## src/rtl/input_feed_scheduler.sv

```systemverilog
// input_feed_scheduler: issues row-0 read strobes for the skewed input buffer, tile by tile, with weight handshake, stall and skew drain
module input_feed_scheduler #(
  parameter int SYS_ROWS = 4,
  parameter int A_ROWS   = 16,
  parameter int TW       = 8
) (
  input  logic          clk,
  input  logic          rstn,
  input  logic          start,
  input  logic [TW-1:0] num_tiles,
  input  logic          w_ready,
  input  logic          stall,
  output logic          read,
  output logic          feed_last,
  output logic [TW-1:0] tile_idx,
  output logic          busy,
  output logic          done
);
  localparam int RW = A_ROWS > 1 ? $clog2(A_ROWS) : 1;
  localparam int DW = $clog2(SYS_ROWS);
  localparam logic [RW-1:0] ROW_LAST   = RW'(A_ROWS - 1);
  localparam logic [DW-1:0] DRAIN_LAST = DW'(SYS_ROWS - 2);
  typedef enum logic [2:0] {IDLE, WAIT_W, FEED, DRAIN, DONE} state_t;
  state_t        state, state_n;
  logic [RW-1:0] row_cnt;
  logic [DW-1:0] drain_cnt;
  logic [TW-1:0] tiles;
  logic          drain_end, last_tile;
  assign read      = state == FEED && !stall;
  assign feed_last = read && row_cnt == ROW_LAST;
  assign drain_end = state == DRAIN && drain_cnt == DRAIN_LAST;
  assign last_tile = tile_idx == tiles - 1'b1;
  assign busy      = state != IDLE;
  assign done      = state == DONE;
  // next-state: stall only matters in FEED, the skew drain runs a fixed length
  always_comb begin
    state_n = state;
    case (state)
      IDLE:    state_n = start ? (num_tiles == '0 ? DONE : WAIT_W) : IDLE;
      WAIT_W:  state_n = w_ready ? FEED : WAIT_W;
      FEED:    state_n = feed_last ? DRAIN : FEED;
      DRAIN:   state_n = drain_end ? (last_tile ? DONE : WAIT_W) : DRAIN;
      default: state_n = IDLE;
    endcase
  end
  // state register, job latch and row/drain/tile counters
  always_ff @(posedge clk or negedge rstn) begin
    if (!rstn) begin
      state     <= IDLE;
      row_cnt   <= '0;
      drain_cnt <= '0;
      tile_idx  <= '0;
      tiles     <= '0;
    end else begin
      state <= state_n;
      if (state == IDLE && start) begin
        tiles    <= num_tiles;
        tile_idx <= '0;
      end
      if (state == WAIT_W && w_ready) row_cnt <= '0;
      else if (read) row_cnt <= row_cnt + 1'b1;
      if (feed_last) drain_cnt <= '0;
      else if (state == DRAIN) drain_cnt <= drain_cnt + 1'b1;
      if (drain_end && !last_tile) tile_idx <= tile_idx + 1'b1;
    end
  end
endmodule

```

## config.mk

```make
export PLATFORM = ihp-sg13g2
export DESIGN_NAME = input_feed_scheduler
export DESIGN_NICKNAME = d
export VERILOG_FILES = /design/src/rtl/input_feed_scheduler.sv
export SDC_FILE = /design/constraint.sdc
export NUM_CORES = 1
export LEC_CHECK = 0
export ABC_AREA = 1
export BUFFER_PORTS_ARGS = -buffer_cell sg13g2_buf_2
export CORE_UTILIZATION = 50
export CTS_BUF_LIST = sg13g2_buf_2
export DETAILED_ROUTE_END_ITERATION = 16
export HOLD_SLACK_MARGIN = 0.06
export MAX_ROUTING_LAYER = Metal4
export PLACE_DENSITY = 0.73
export SLEW_MARGIN = 20
export SYNTH_ARGS = -nofsm -noshare
export SYNTH_HDL_FRONTEND = slang
export SYNTH_SLANG_ARGS = --single-unit
export TNS_END_PERCENT = 1
```

## constraint.sdc

```tcl
create_clock -name clk -period 1.8 [get_ports clk]
set_input_delay 0.09 -clock clk [delete_from_list [all_inputs] [get_ports clk]]
set_output_delay 0.09 -clock clk [all_outputs]
set_load 0.01 [all_outputs]
```

After elaboration in Yosys (flattened, before gate mapping):

Index checks and enable logic that the tools add are counted.

* add/sub/neg operators: 4
* multiply operators: 0
* divide/modulo/power cells: 0
* $lt $le $gt $ge: 0
* equal/unequal tests: 7
* shift-type cells: 0
* multiplexer cells: 13
* bitwise gates (word level): 0
* reduce and logical (&&, ||, !) cells: 14

Operators by type and width (count)
* two-way mux 8 bit: 2
* two-way mux 3 bit: 4
* case mux 3 bit (4 select lines): 1
* adder 8 x 1 -> 8 bit, second input constant: 1
* equality test 8 bit: 1
* zero test 8 bit: 1
* two-way mux 4 bit: 2
* subtractor 8 x 1 -> 8 bit, second input constant: 1
* equality test 3 x 2 -> 1 bit, second input constant: 2
* logical AND 1 bit: 6
* two-way mux 2 bit: 3
* nonzero test 2 bit: 3
* adder 4 x 1 -> 4 bit, second input constant: 1
* equality test 4 bit, second input constant: 1
* equality test 3 x 1 -> 1 bit, second input constant: 1
* equality test 3 bit, second input constant: 1
* zero test 3 bit: 1
* nonzero test 3 bit: 1
* adder 2 x 1 -> 2 bit, second input constant: 1
* equality test 2 bit, second input constant: 1
* zero test 1 bit: 2
* two-way mux 1 bit: 1

* flip-flop bits (word level): 25
* latch bits: 0
* memory bits (writable): 0
* ROM bits: 0
* input bits: 13
* memories: 0

Depth between registers and ports, before layout:

Gate-level depths: netlist of run 1.

* word-level depth: 5
* mapped depth: 13
* gate-level depth less buffers: 13

Worst setup path after synthesis of run 1:

OpenSTA, ideal clock, no wires.

* kind: register to register
* start point: reg state[1]
* end point: reg state[0]
* setup time: 0.118 ns
* data arrival time: 1.036 ns
* data required time: 1.682 ns
* path slack: 0.646 ns
* cell stages (with the launch flop): 13
* buffers on the path: 0
* cells stage by stage: dfrbpq_1 -> inv_1 -> nor2_1 -> inv_1 -> nor3_2 -> nand2_1 -> inv_1 -> nand2_1 -> inv_1 -> nand2_1 -> nor2b_1 -> nor3_1 -> nand2_1

* cells in the longest elaborated chain, start to end: 5
* elaborated cells between the ends (all ways): 10
* those cells by class: eq/ne (3); mux (3); reduce/logical (4)

RTL lines
* start: declaration: line 24 `state_t state, state_n;`
* start signal: assignment: line 55 `state <= state_n;`
* equality test 3 x 2 -> 1 bit: line 29 `assign read = state == FEED && !stall;`
* logical AND 1 bit: line 29
* named net read: line 13 `output logic read,`
* logical AND 1 bit: line 30 `assign feed_last = read && row_cnt == ROW_LAST;`
* named net feed_last: line 14 `output logic feed_last,`
* two-way mux 1 bit: line 41 `FEED: state_n = feed_last ? DRAIN : FEED;`
* case mux 3 bit (4 select lines): line 38 `case (state)`
* named net state_n[0]: line 24

The timed path passes the listed nets, and every way through them passes these cells.
A chain may end at the register's enable or synchronous reset.

Worst setup path in the final report of run 1:

* start point: reg state[1]
* end point: out feed_last

* cells in the longest elaborated chain, start to end: 3

RTL lines (line)
* equality test 3 x 2 -> 1 bit: 29
* logical AND 1 bit: 29
* logical AND 1 bit: 30
* end: declaration: 14

Every way passes these cells.

==> impl_metrics.ini, run 1 <==
[clock_network]
numCtsBuffers = 5
cts_tree = done
clk_pin_slew_ns = 0.07
htreeDepth = 2
cts_sinks = 25
cts_buffer_depth = 2
cts_resized = 0
clock_latency_ns = 0.21
cts_root_buf = buf_2

[placed_design]
pre_cts_ws_ns = 0.4361
gp_congestion = 0.6198
io_buffers = 24
post-dp-hpwl_um = 3334

[setup_path]
critPathCaptureType = primary output
worstPathCellList = inv_1, nor2_1, inv_1, nor3_2, nand2_1, inv_1, nand2_1, inv_1, nand2_1, nor2b_1, buf_2
startpoint_type = flip-flop
crit_fanout = 5
crit_type = reg -> out
slowest_stage = dfrbpq_1
cpPeakStageDelay_ns = 0.22
cpMostUsedCell = inv_1
crit_arrival_ns = 1.41
worstPathRequired_ns = 1.71
path_buf_inv = 5
cp_top_family = simple AND/OR/NAND/NOR gates

[logic_synthesis]
synth_compound_area_frac = 0.03477
avgSynthCellArea_um2 = 14.10
synth_top_area_cell = dfrbpq_1
synth_comb_area_leader = simple AND/OR/NAND/NOR gates
ys.warnings.count = 1
syn_nets = 198
yosysTopAreaCellShare = 0.4694
yosys-top-cells-area = dfrbpq_1, nand2_1, nand3_1, nor2_1, xnor2_1
synthSimpleGateAreaFrac = 0.3505
synth_area_um2 = 2609
synthXorXnorAreaFrac = 0.06676
seq_area_frac_synth = 0.4694
synthDistinctLibCells = 23
yosys-mux-area-fraction = 0.02086
syn_inst = 185
ys_seq_elements = 25

[floorplan]
die_area_um2 = 11500
rows = 18
core-area_um2 = 4866
io_pins = 25
taps = 0
initial_utilization = 0.5362
die_w_um = 107.2
die_h_um = 107.2

[cells_and_area]
n_fill_cell = 255
multi_input_area_um2 = 1234
drive_above_1_share = 0.1602
layout.area.seq_um2 = 1225
final_cell_mix = nand2_1, buf_2, inv_1, dfrbpq_1, nand3_1
fin_nets = 243
final_common_cell = nand2_1
antenna_cells = 0
areaGrowthSynthToFinish_pct = 17.59
final_util = 0.6305

[pwr]
ir_drop_mv = 7.477
combPwrFrac = 0.294
intPower_w = 0.001328
p_sw_w = 0.0004939
power.density_nw_per_um2 = 593.8
p_clk_frac = 0.096
switching_share = 0.2711
p_leak_nw = 127.7
power.share.sequential = 0.610

[global_routing]
track_usage = 0.07264
first_global_vias = 1226
grt_pass1_wl_um = 6660
overflow = 0
grt_max_degree = 9
antenna_found_initial = 0

[timing]
finalHoldViolations = 0
worst_slew_pin_slew_ns = 0.2286
drv_slew = 0
setup_viol = 0
min_period_ns = 1.495
fanout_violations = 0
fmax_mhz = 668.9
fin_hold_ws_ns = 0.07554
post-route-period-util = 0.8306
rsz0062_at_grt = false
fin_setup_tns_ns = 0
relSlewSlack = 0.9088
skew_ns = 0.004484
worst_slack_ns = 0.3050

[route]
vias_per_cell = 5.199
wl_per_cell_um = 18.52
vias = 1201
drc = 0
first_iter_violations = 48
first_pass_iters = 4
ant_nets = 0
wirelength_um = 4279

[status]
outcome = completed

[run]
max_cap_violations = 0

[hold_path]
hp-class = in -> reg
stage by stage:
| step | std cells | total power, W | area [um2] |
|---|---|---|---|
| floorplan | 185 | 0.001515 | 2609 |
| global route | 231 | 0.001941 | 3068 |
| CTS | 226 | 0.001826 | 2987 |
| global placement | 214 | 0.001634 | 2859 |
| finish | 231 | 0.001822 | 3068 |
| detailed placement | 214 | 0.001654 | 2859 |
timing repair:
action | in CTS | in global routing
endpoints found under the hold margin | 4 | 6
endpoints found under the setup margin | 0 | 0
hold buffers | 4 | 5
setup buffers | 0 | 0
power by group through the flow:
stage	Clock, W	Sequential [W]	Combinational (W)
after global routing	0.000204	0.00113	0.000610
after global placement	0	0.00113	0.000509
final	0.000175	0.00111	0.000536
after floorplan	0	0.00111	0.000404
after detailed placement	0	0.00113	0.000527
after CTS	0.000181	0.00111	0.000532
cells by family (layout without fill, tap and decap cells):
kind of cell | Yosys count | after routing
and+or+nand+nor | 109 | 109
buffers and inverters | 26 | 72
DFF | 25 | 25
xor gates and xnor gates | 12 | 12
AOI/OAI and AO/OA | 10 | 10
muxes | 3 | 3
synthesized netlist by cell type:
| library cell | count |
|---|---|
| nand2_2 | 2 |
| nor3_1 | 9 |
| nand3_1 | 22 |
| dfrbpq_1 | 25 |
| mux2_1 | 3 |
| a21oi_1 | 5 |
| nand4_1 | 2 |
| nor2_2 | 4 |
| nor2b_1 | 2 |
| and2_1 | 1 |
| buf_1 | 1 |
| nor4_1 | 2 |
| nand2b_2 | 1 |
| nand2b_1 | 2 |
| nand2_1 | 39 |
| xnor2_1 | 9 |
| inv_1 | 23 |
| buf_2 | 2 |
| nand3b_1 | 1 |
| nor2_1 | 21 |
| o21ai_1 | 5 |
| xor2_1 | 3 |
| nor3_2 | 1 |
cell type report:
| type | instances | share of cell area |
|---|---|---|
| multi-input cells | 134 | 0.4021 |
| flip-flops and latches | 25 | 0.3992 |
| clock buffers | 5 | 0.01478 |
| inverters | 23 | 0.04080 |
| repair buffers | 41 | 0.1378 |
| clock inverters | 3 | 0.005322 |
state kept, by name, summed over array words and instances (netlist names):
signal     count
drain_cnt      2
row_cnt        4
state          3
tile_idx       8
tiles          8
per-layer routing:
metal | vias up | GRT usage | wire (um)
Metal5 | - | - | 0
Metal4 | 0 | 0 | 32
Metal3 | 8 | 0.08306 | 1740
Metal2 | 493 | 0.1316 | 2506
Metal1 | 700 | - | -
tightest hold or removal path, stage by stage:
cell and delay, ns:
buf_2 0.06, nand4_1 0.06, o21ai_1 0.05
worst paths after layout:
| check | slack, ns | depth (start not counted) | start | to |
|---|---|---|---|---|
| min in group asynchronous | 0.46 | 2 | rstn | tiles[0]$_DFFE_PN0P_ |
| worst min register to register | 0.32 | 2 | tiles[3]$_DFFE_PN0P_ | tiles[3]$_DFFE_PN0P_ |
| worst min-delay path | 0.08 | 3 | w_ready | state[1]$_DFF_PN0_ |
| worst max-delay path | 0.30 | 11 | state[1]$_DFF_PN0_ | feed_last |
| worst max register to register | 0.41 | 12 | tiles[1]$_DFFE_PN0P_ | tile_idx[0]$_DFFE_PN0P_ |
| max in group asynchronous | 0.81 | 4 | rstn | row_cnt[1]$_DFFE_PN0P_ |
(Power assumes the default switching activity.)
==> inputs of run 2 (changes only) <==
- PLACE_DENSITY: 0.73 -> 0.76
- clock period: 1.8 -> 1.3 ns (I/O delays scaled with it)
==> impl_metrics.ini, run 2 (synthesis results as in run 1) <==
[setup_path]
slowest_stage = dfrbpq_2
startpoint_type = flip-flop
crit_fanout = 8
critPathCaptureType = flip-flop
worstPathRequired_ns = 1.39
crit_arrival_ns = 1.40
cp_top_family = simple AND/OR/NAND/NOR gates
cpPeakStageDelay_ns = 0.21
crit_type = reg -> reg
path_buf_inv = 0
worstPathCellList = nor2_2, nand3_1, nand2_1, nand2_1, xnor2_1, nand2_2, nor2_2, nand2_2, nand2_2, nand3_1, nand2_1

[route]
dr_wl_metal4_um = 190
vias_per_cell = 5.458
ant_nets = 0
wl_per_cell_um = 19.41
wl_metal2_um = 2651
vias = 1299
wirelength_um = 4620
drc = 0
metal3_length_um = 1778
first_iter_violations = 65
first_pass_iters = 4

[timing]
fmax_mhz = 765.4
worst_slack_ns = -0.006536
rsz0062_at_grt = true
fanout_violations = 0
drv_slew = 0
relSlewSlack = 0.9009
finalHoldViolations = 0
post-route-period-util = 1.005
skew_ns = 0.01100
min_period_ns = 1.307
setup_viol = 1
worst_slew_pin_slew_ns = 0.2484

[cells_and_area]
antenna_cells = 0
reg_top3 = tile_idx (8), tiles (8), row_cnt (4)
fin_cells = 238
areaGrowthSynthToFinish_pct = 20.93
final_common_cell = nand2_1
fin_nets = 250
drive_above_1_share = 0.2059
final_cell_mix = nand2_1, buf_2, inv_1, nand3_1, dfrbpq_1
stdcell_area_um2 = 3155

[placed_design]
io_buffers = 24
place_area_um2 = 2869
gp_congestion = 0.6203
place_inst = 215
post-dp-hpwl_um = 3507

[clock_network]
htreeDepth = 2
clk_pin_slew_ns = 0.08
numCtsBuffers = 5
cts_buffer_depth = 2
clock_latency_ns = 0.21
cts_sinks = 25
cts_root_buf = buf_2
cts_tree = done

[global_routing]
first_global_vias = 1257
grt_pass1_wl_um = 7300
grt_max_degree = 9
antenna_found_initial = 0
track_usage = 0.08177
overflow = 0

[pwr]
ir_drop_mv = 12.64
power.density_nw_per_um2 = 828.4
p_leak_nw = 124.5

[floorplan]
die_area_um2 = 11500
rows = 18
die_w_um = 107.2
core-area_um2 = 4866
io_pins = 25
taps = 0
initial_utilization = 0.5362
die_h_um = 107.2

[run]
max_cap_violations = 0

[status]
outcome = finished, violations left
violations = negative setup slack

[hold_path]
hp-class = in -> reg
## run 2: cell types whose count changed in the layout (fill, tap and decap cells not counted), sizes merged
cell  delta
buf      +7
## run 2: power breakdown
| group | total (W) | internal [W] | switching, W |
|---|---|---|---|
| Clock | 0.000243 | 0.0000842 | 0.000159 |
| Sequential | 0.00156 | 0.00141 | 0.000140 |
| Combinational | 0.000816 | 0.000372 | 0.000444 |
| Total | 0.00261 | 0.00187 | 0.000743 |
## run 2: cell type report
cell class                      count  area (um2)
Fill cell                         253        1711
Multi-Input combinational cell    134        1259
Sequential cell                    25        1230
Timing Repair Buffer               48       475.4
Inverter                           23       128.8
Clock buffer                        5       45.36
Clock inverter                      3       16.33
## run 2: repair_timing
item                                    4_1_cts  5_1_grt
cloned                                        0        0
pin swaps                                     0        4
hold buffers                                  8        1
hold endpoints to repair                      8        3
endpoints found under the setup margin        2       14
setup buffers                                 1        5
gates resized for setup                       1       10
## run 2: final timing paths
| check | slack, ns | cells past startpoint | start | to |
|---|---|---|---|---|
| hold reg to reg | 0.32 | 2 | tiles[3]$_DFFE_PN0P_ | tiles[3]$_DFFE_PN0P_ |
| setup / recovery | -0.007 | 11 | tiles[1]$_DFFE_PN0P_ | tile_idx[2]$_DFFE_PN0P_ |
| hold / removal | 0.08 | 4 | stall | row_cnt[0]$_DFFE_PN0P_ |
| min in group asynchronous | 0.45 | 2 | rstn | tiles[2]$_DFFE_PN0P_ |
| max in group asynchronous | 0.54 | 3 | rstn | state[0]$_DFF_PN0_ |
| setup reg to reg | -0.007 | 11 | tiles[1]$_DFFE_PN0P_ | tile_idx[2]$_DFFE_PN0P_ |
## run 2: through the flow
stage	hold slack (ns)	worst slack, ns	setup TNS [ns]	power, W	util
3_3_place_gp	0.2486	0.1100	0	0.002262	0.5895
4_1_cts	0.06832	-0.006810	-0.006810	0.002562	0.6312
3_5_place_dp	0.2505	0.02910	0	0.002315	0.5895
5_1_grt	0.06738	-0.1364	-1.239	0.002770	0.6484
6_report	0.07800	-0.006536	-0.006536	0.002614	0.6484
2_1_floorplan	0.1620	0.1461	0	0.002098	-
## run 2: layer usage
layer | vias to the layer above | part of all wire | track usage
Metal1 | 716 | - | -
Metal2 | 544 | 0.57 | 0.1542
Metal3 | 39 | 0.38 | 0.08890
Metal4 | 0 | 0.041 | 0
Metal5 | - | 0 | -
## run 2: worst reg2reg max path: stages, from the launching register on
cell,delay [ns]
dfrbpq_2,0.21
nor2_2,0.09
nand3_1,0.18
nand2_1,0.08
nand2_1,0.08
xnor2_1,0.10
nand2_2,0.07
nor2_2,0.07
nand2_2,0.07
nand2_2,0.08
nand3_1,0.09
nand2_1,0.05
==> inputs of run 3 (changes only) <==
- BUFFER_PORTS_ARGS: -buffer_cell sg13g2_buf_2 -> -buffer_cell sg13g2_buf_4
==> impl_metrics.ini, run 3 (synthesis results as in run 1) <==
[status]
outcome = completed

[placed_design]
place_area_um2 = 3001
gp_congestion = 0.5938
io_buffers = 24
post-dp-hpwl_um = 3591

[setup_path]
worstPathRequired_ns = 1.40
crit_type = reg -> reg
cpPeakStageDelay_ns = 0.21
reg2reg_to = tile_idx[2]$_DFFE_PN0P_
startpoint_type = flip-flop
crit_arrival_ns = 1.37
crit_fanout = 8
rr_startpoint = tiles[0]$_DFFE_PN0P_
reg2reg_depth = 12
worstPathCellList = nor2_2, nand4_1, buf_1, nand2_1, nand2_1, nand2_1, nand2_1, nor2_2, nand2_2, nand2_2, nand3_1, nand2_1
r2r_slack_ns = 0.03
critPathCaptureType = flip-flop
slowest_stage = dfrbpq_1
cpMostUsedCell = nand2_1

[hold_path]
min_from = w_ready
hold_path_depth = 3
holdPathEnd = state[1]$_DFF_PN0_
hp-class = in -> reg

[timing]
rsz0062_at_grt = true
fin_setup_tns_ns = 0
fanout_violations = 0
skew_ns = 0.006490
setup_viol = 0
finalHoldViolations = 0
post-route-period-util = 0.9738
fmax_mhz = 790.0
drv_slew = 0
relSlewSlack = 0.9034
min_period_ns = 1.266
fin_hold_ws_ns = 0.07699
worst_slew_pin_slew_ns = 0.2421

[cells_and_area]
drive_above_1_share = 0.2050
stdcell_area_um2 = 3286
final_cell_mix = nand2_1, buf_4, inv_1, dfrbpq_1, nand3_1
layout.area.seq_um2 = 1228
antenna_cells = 0
reg_top3 = tile_idx (8), tiles (8), row_cnt (4)
areaGrowthSynthToFinish_pct = 25.94
fin_nets = 251
final_common_cell = nand2_1
n_fill_cell = 267
multi_input_area_um2 = 1248

[clock_network]
numCtsBuffers = 5
clk_pin_slew_ns = 0.07
cts_tree = done
htreeDepth = 2
cts_root_buf = buf_2
clock_latency_ns = 0.21
cts_buffer_depth = 2
cts_sinks = 25

[route]
drc = 0
wl_per_cell_um = 19.31
dr_wl_metal4_um = 56
vias_per_cell = 5.414
wl_metal2_um = 2697
vias = 1294
first_iter_violations = 76
ant_nets = 0
first_pass_iters = 4
wirelength_um = 4616
metal3_length_um = 1862

[global_routing]
overflow = 0
grt_pass1_wl_um = 7768
track_usage = 0.08485
antenna_found_initial = 0
grt_max_degree = 9
first_global_vias = 1359

[pwr]
p_sw_w = 0.0007449
p_clk_frac = 0.093
power.share.sequential = 0.585
power_w = 0.002655
p_leak_nw = 115.1
intPower_w = 0.001910
combPwrFrac = 0.323
switching_share = 0.2806
power.density_nw_per_um2 = 807.9
ir_drop_mv = 9.818

[floorplan]
rows = 18
taps = 0
die_area_um2 = 11500
initial_utilization = 0.5362
die_h_um = 107.2
die_w_um = 107.2
io_pins = 25
core-area_um2 = 4866

[run]
max_cap_violations = 0
run 3: power groups by stage:
stage / sequential (W) / clock [W] / combinational, W
after floorplan: 0.00154 / 0 / 0.000560
after global placement: 0.00155 / 0 / 0.000761
after detailed placement: 0.00157 / 0 / 0.000793
after CTS: 0.00155 / 0.000251 / 0.000826
after global routing: 0.00157 / 0.000281 / 0.000966
final: 0.00155 / 0.000246 / 0.000856
run 3: per-stage QoR:
stage	worst slack, ns	std cells	util
detailed placement	0.03151	215	0.6167
global placement	0.08289	215	0.6167
floorplan	0.1461	185	-
finish	0.03412	239	0.6752
CTS	0.01395	234	0.6644
global route	-0.1355	239	0.6752
run 3: routing by layer:
metal	global-route usage	part of all wire
Metal2	0.1623	0.58
Metal3	0.09053	0.40
Metal4	0	0.012
Metal5	-	0
run 3: cell type report:
cell class,instances,share of cell area
Sequential cell,25,0.3738
Inverter,23,0.03976
Multi-Input combinational cell,134,0.3799
Clock inverter,3,0.004970
Timing Repair Buffer,49,0.1877
Clock buffer,5,0.01380
run 3: how the worst max path moves through the flow:
stage,depth (start not counted),from,end
after floorplan,12,state[1]$_DFF_PN0_,state[0]$_DFF_PN0_
after global placement,11,tiles[1]$_DFFE_PN0P_,tile_idx[2]$_DFFE_PN0P_
after detailed placement,11,tiles[1]$_DFFE_PN0P_,tile_idx[2]$_DFFE_PN0P_
after CTS,11,tiles[1]$_DFFE_PN0P_,tile_idx[2]$_DFFE_PN0P_
after global routing,11,tiles[1]$_DFFE_PN0P_,tile_idx[1]$_DFFE_PN0P_
final,12,tiles[0]$_DFFE_PN0P_,tile_idx[2]$_DFFE_PN0P_
run 3: timing repair:
action,in CTS,in global routing
endpoints found under the hold margin,12,0
setup endpoints to repair,1,13
pin swaps,1,4
gates resized for setup,3,7
hold buffers,9,0
setup buffers,2,5
run 3: worst max-delay path: cells and delay by family, from the launching register on:
kind	cells	cell delay, ns
and+or+nand+nor	11	0.84
DFF	1	0.21
buffers and inverters	1	0.12
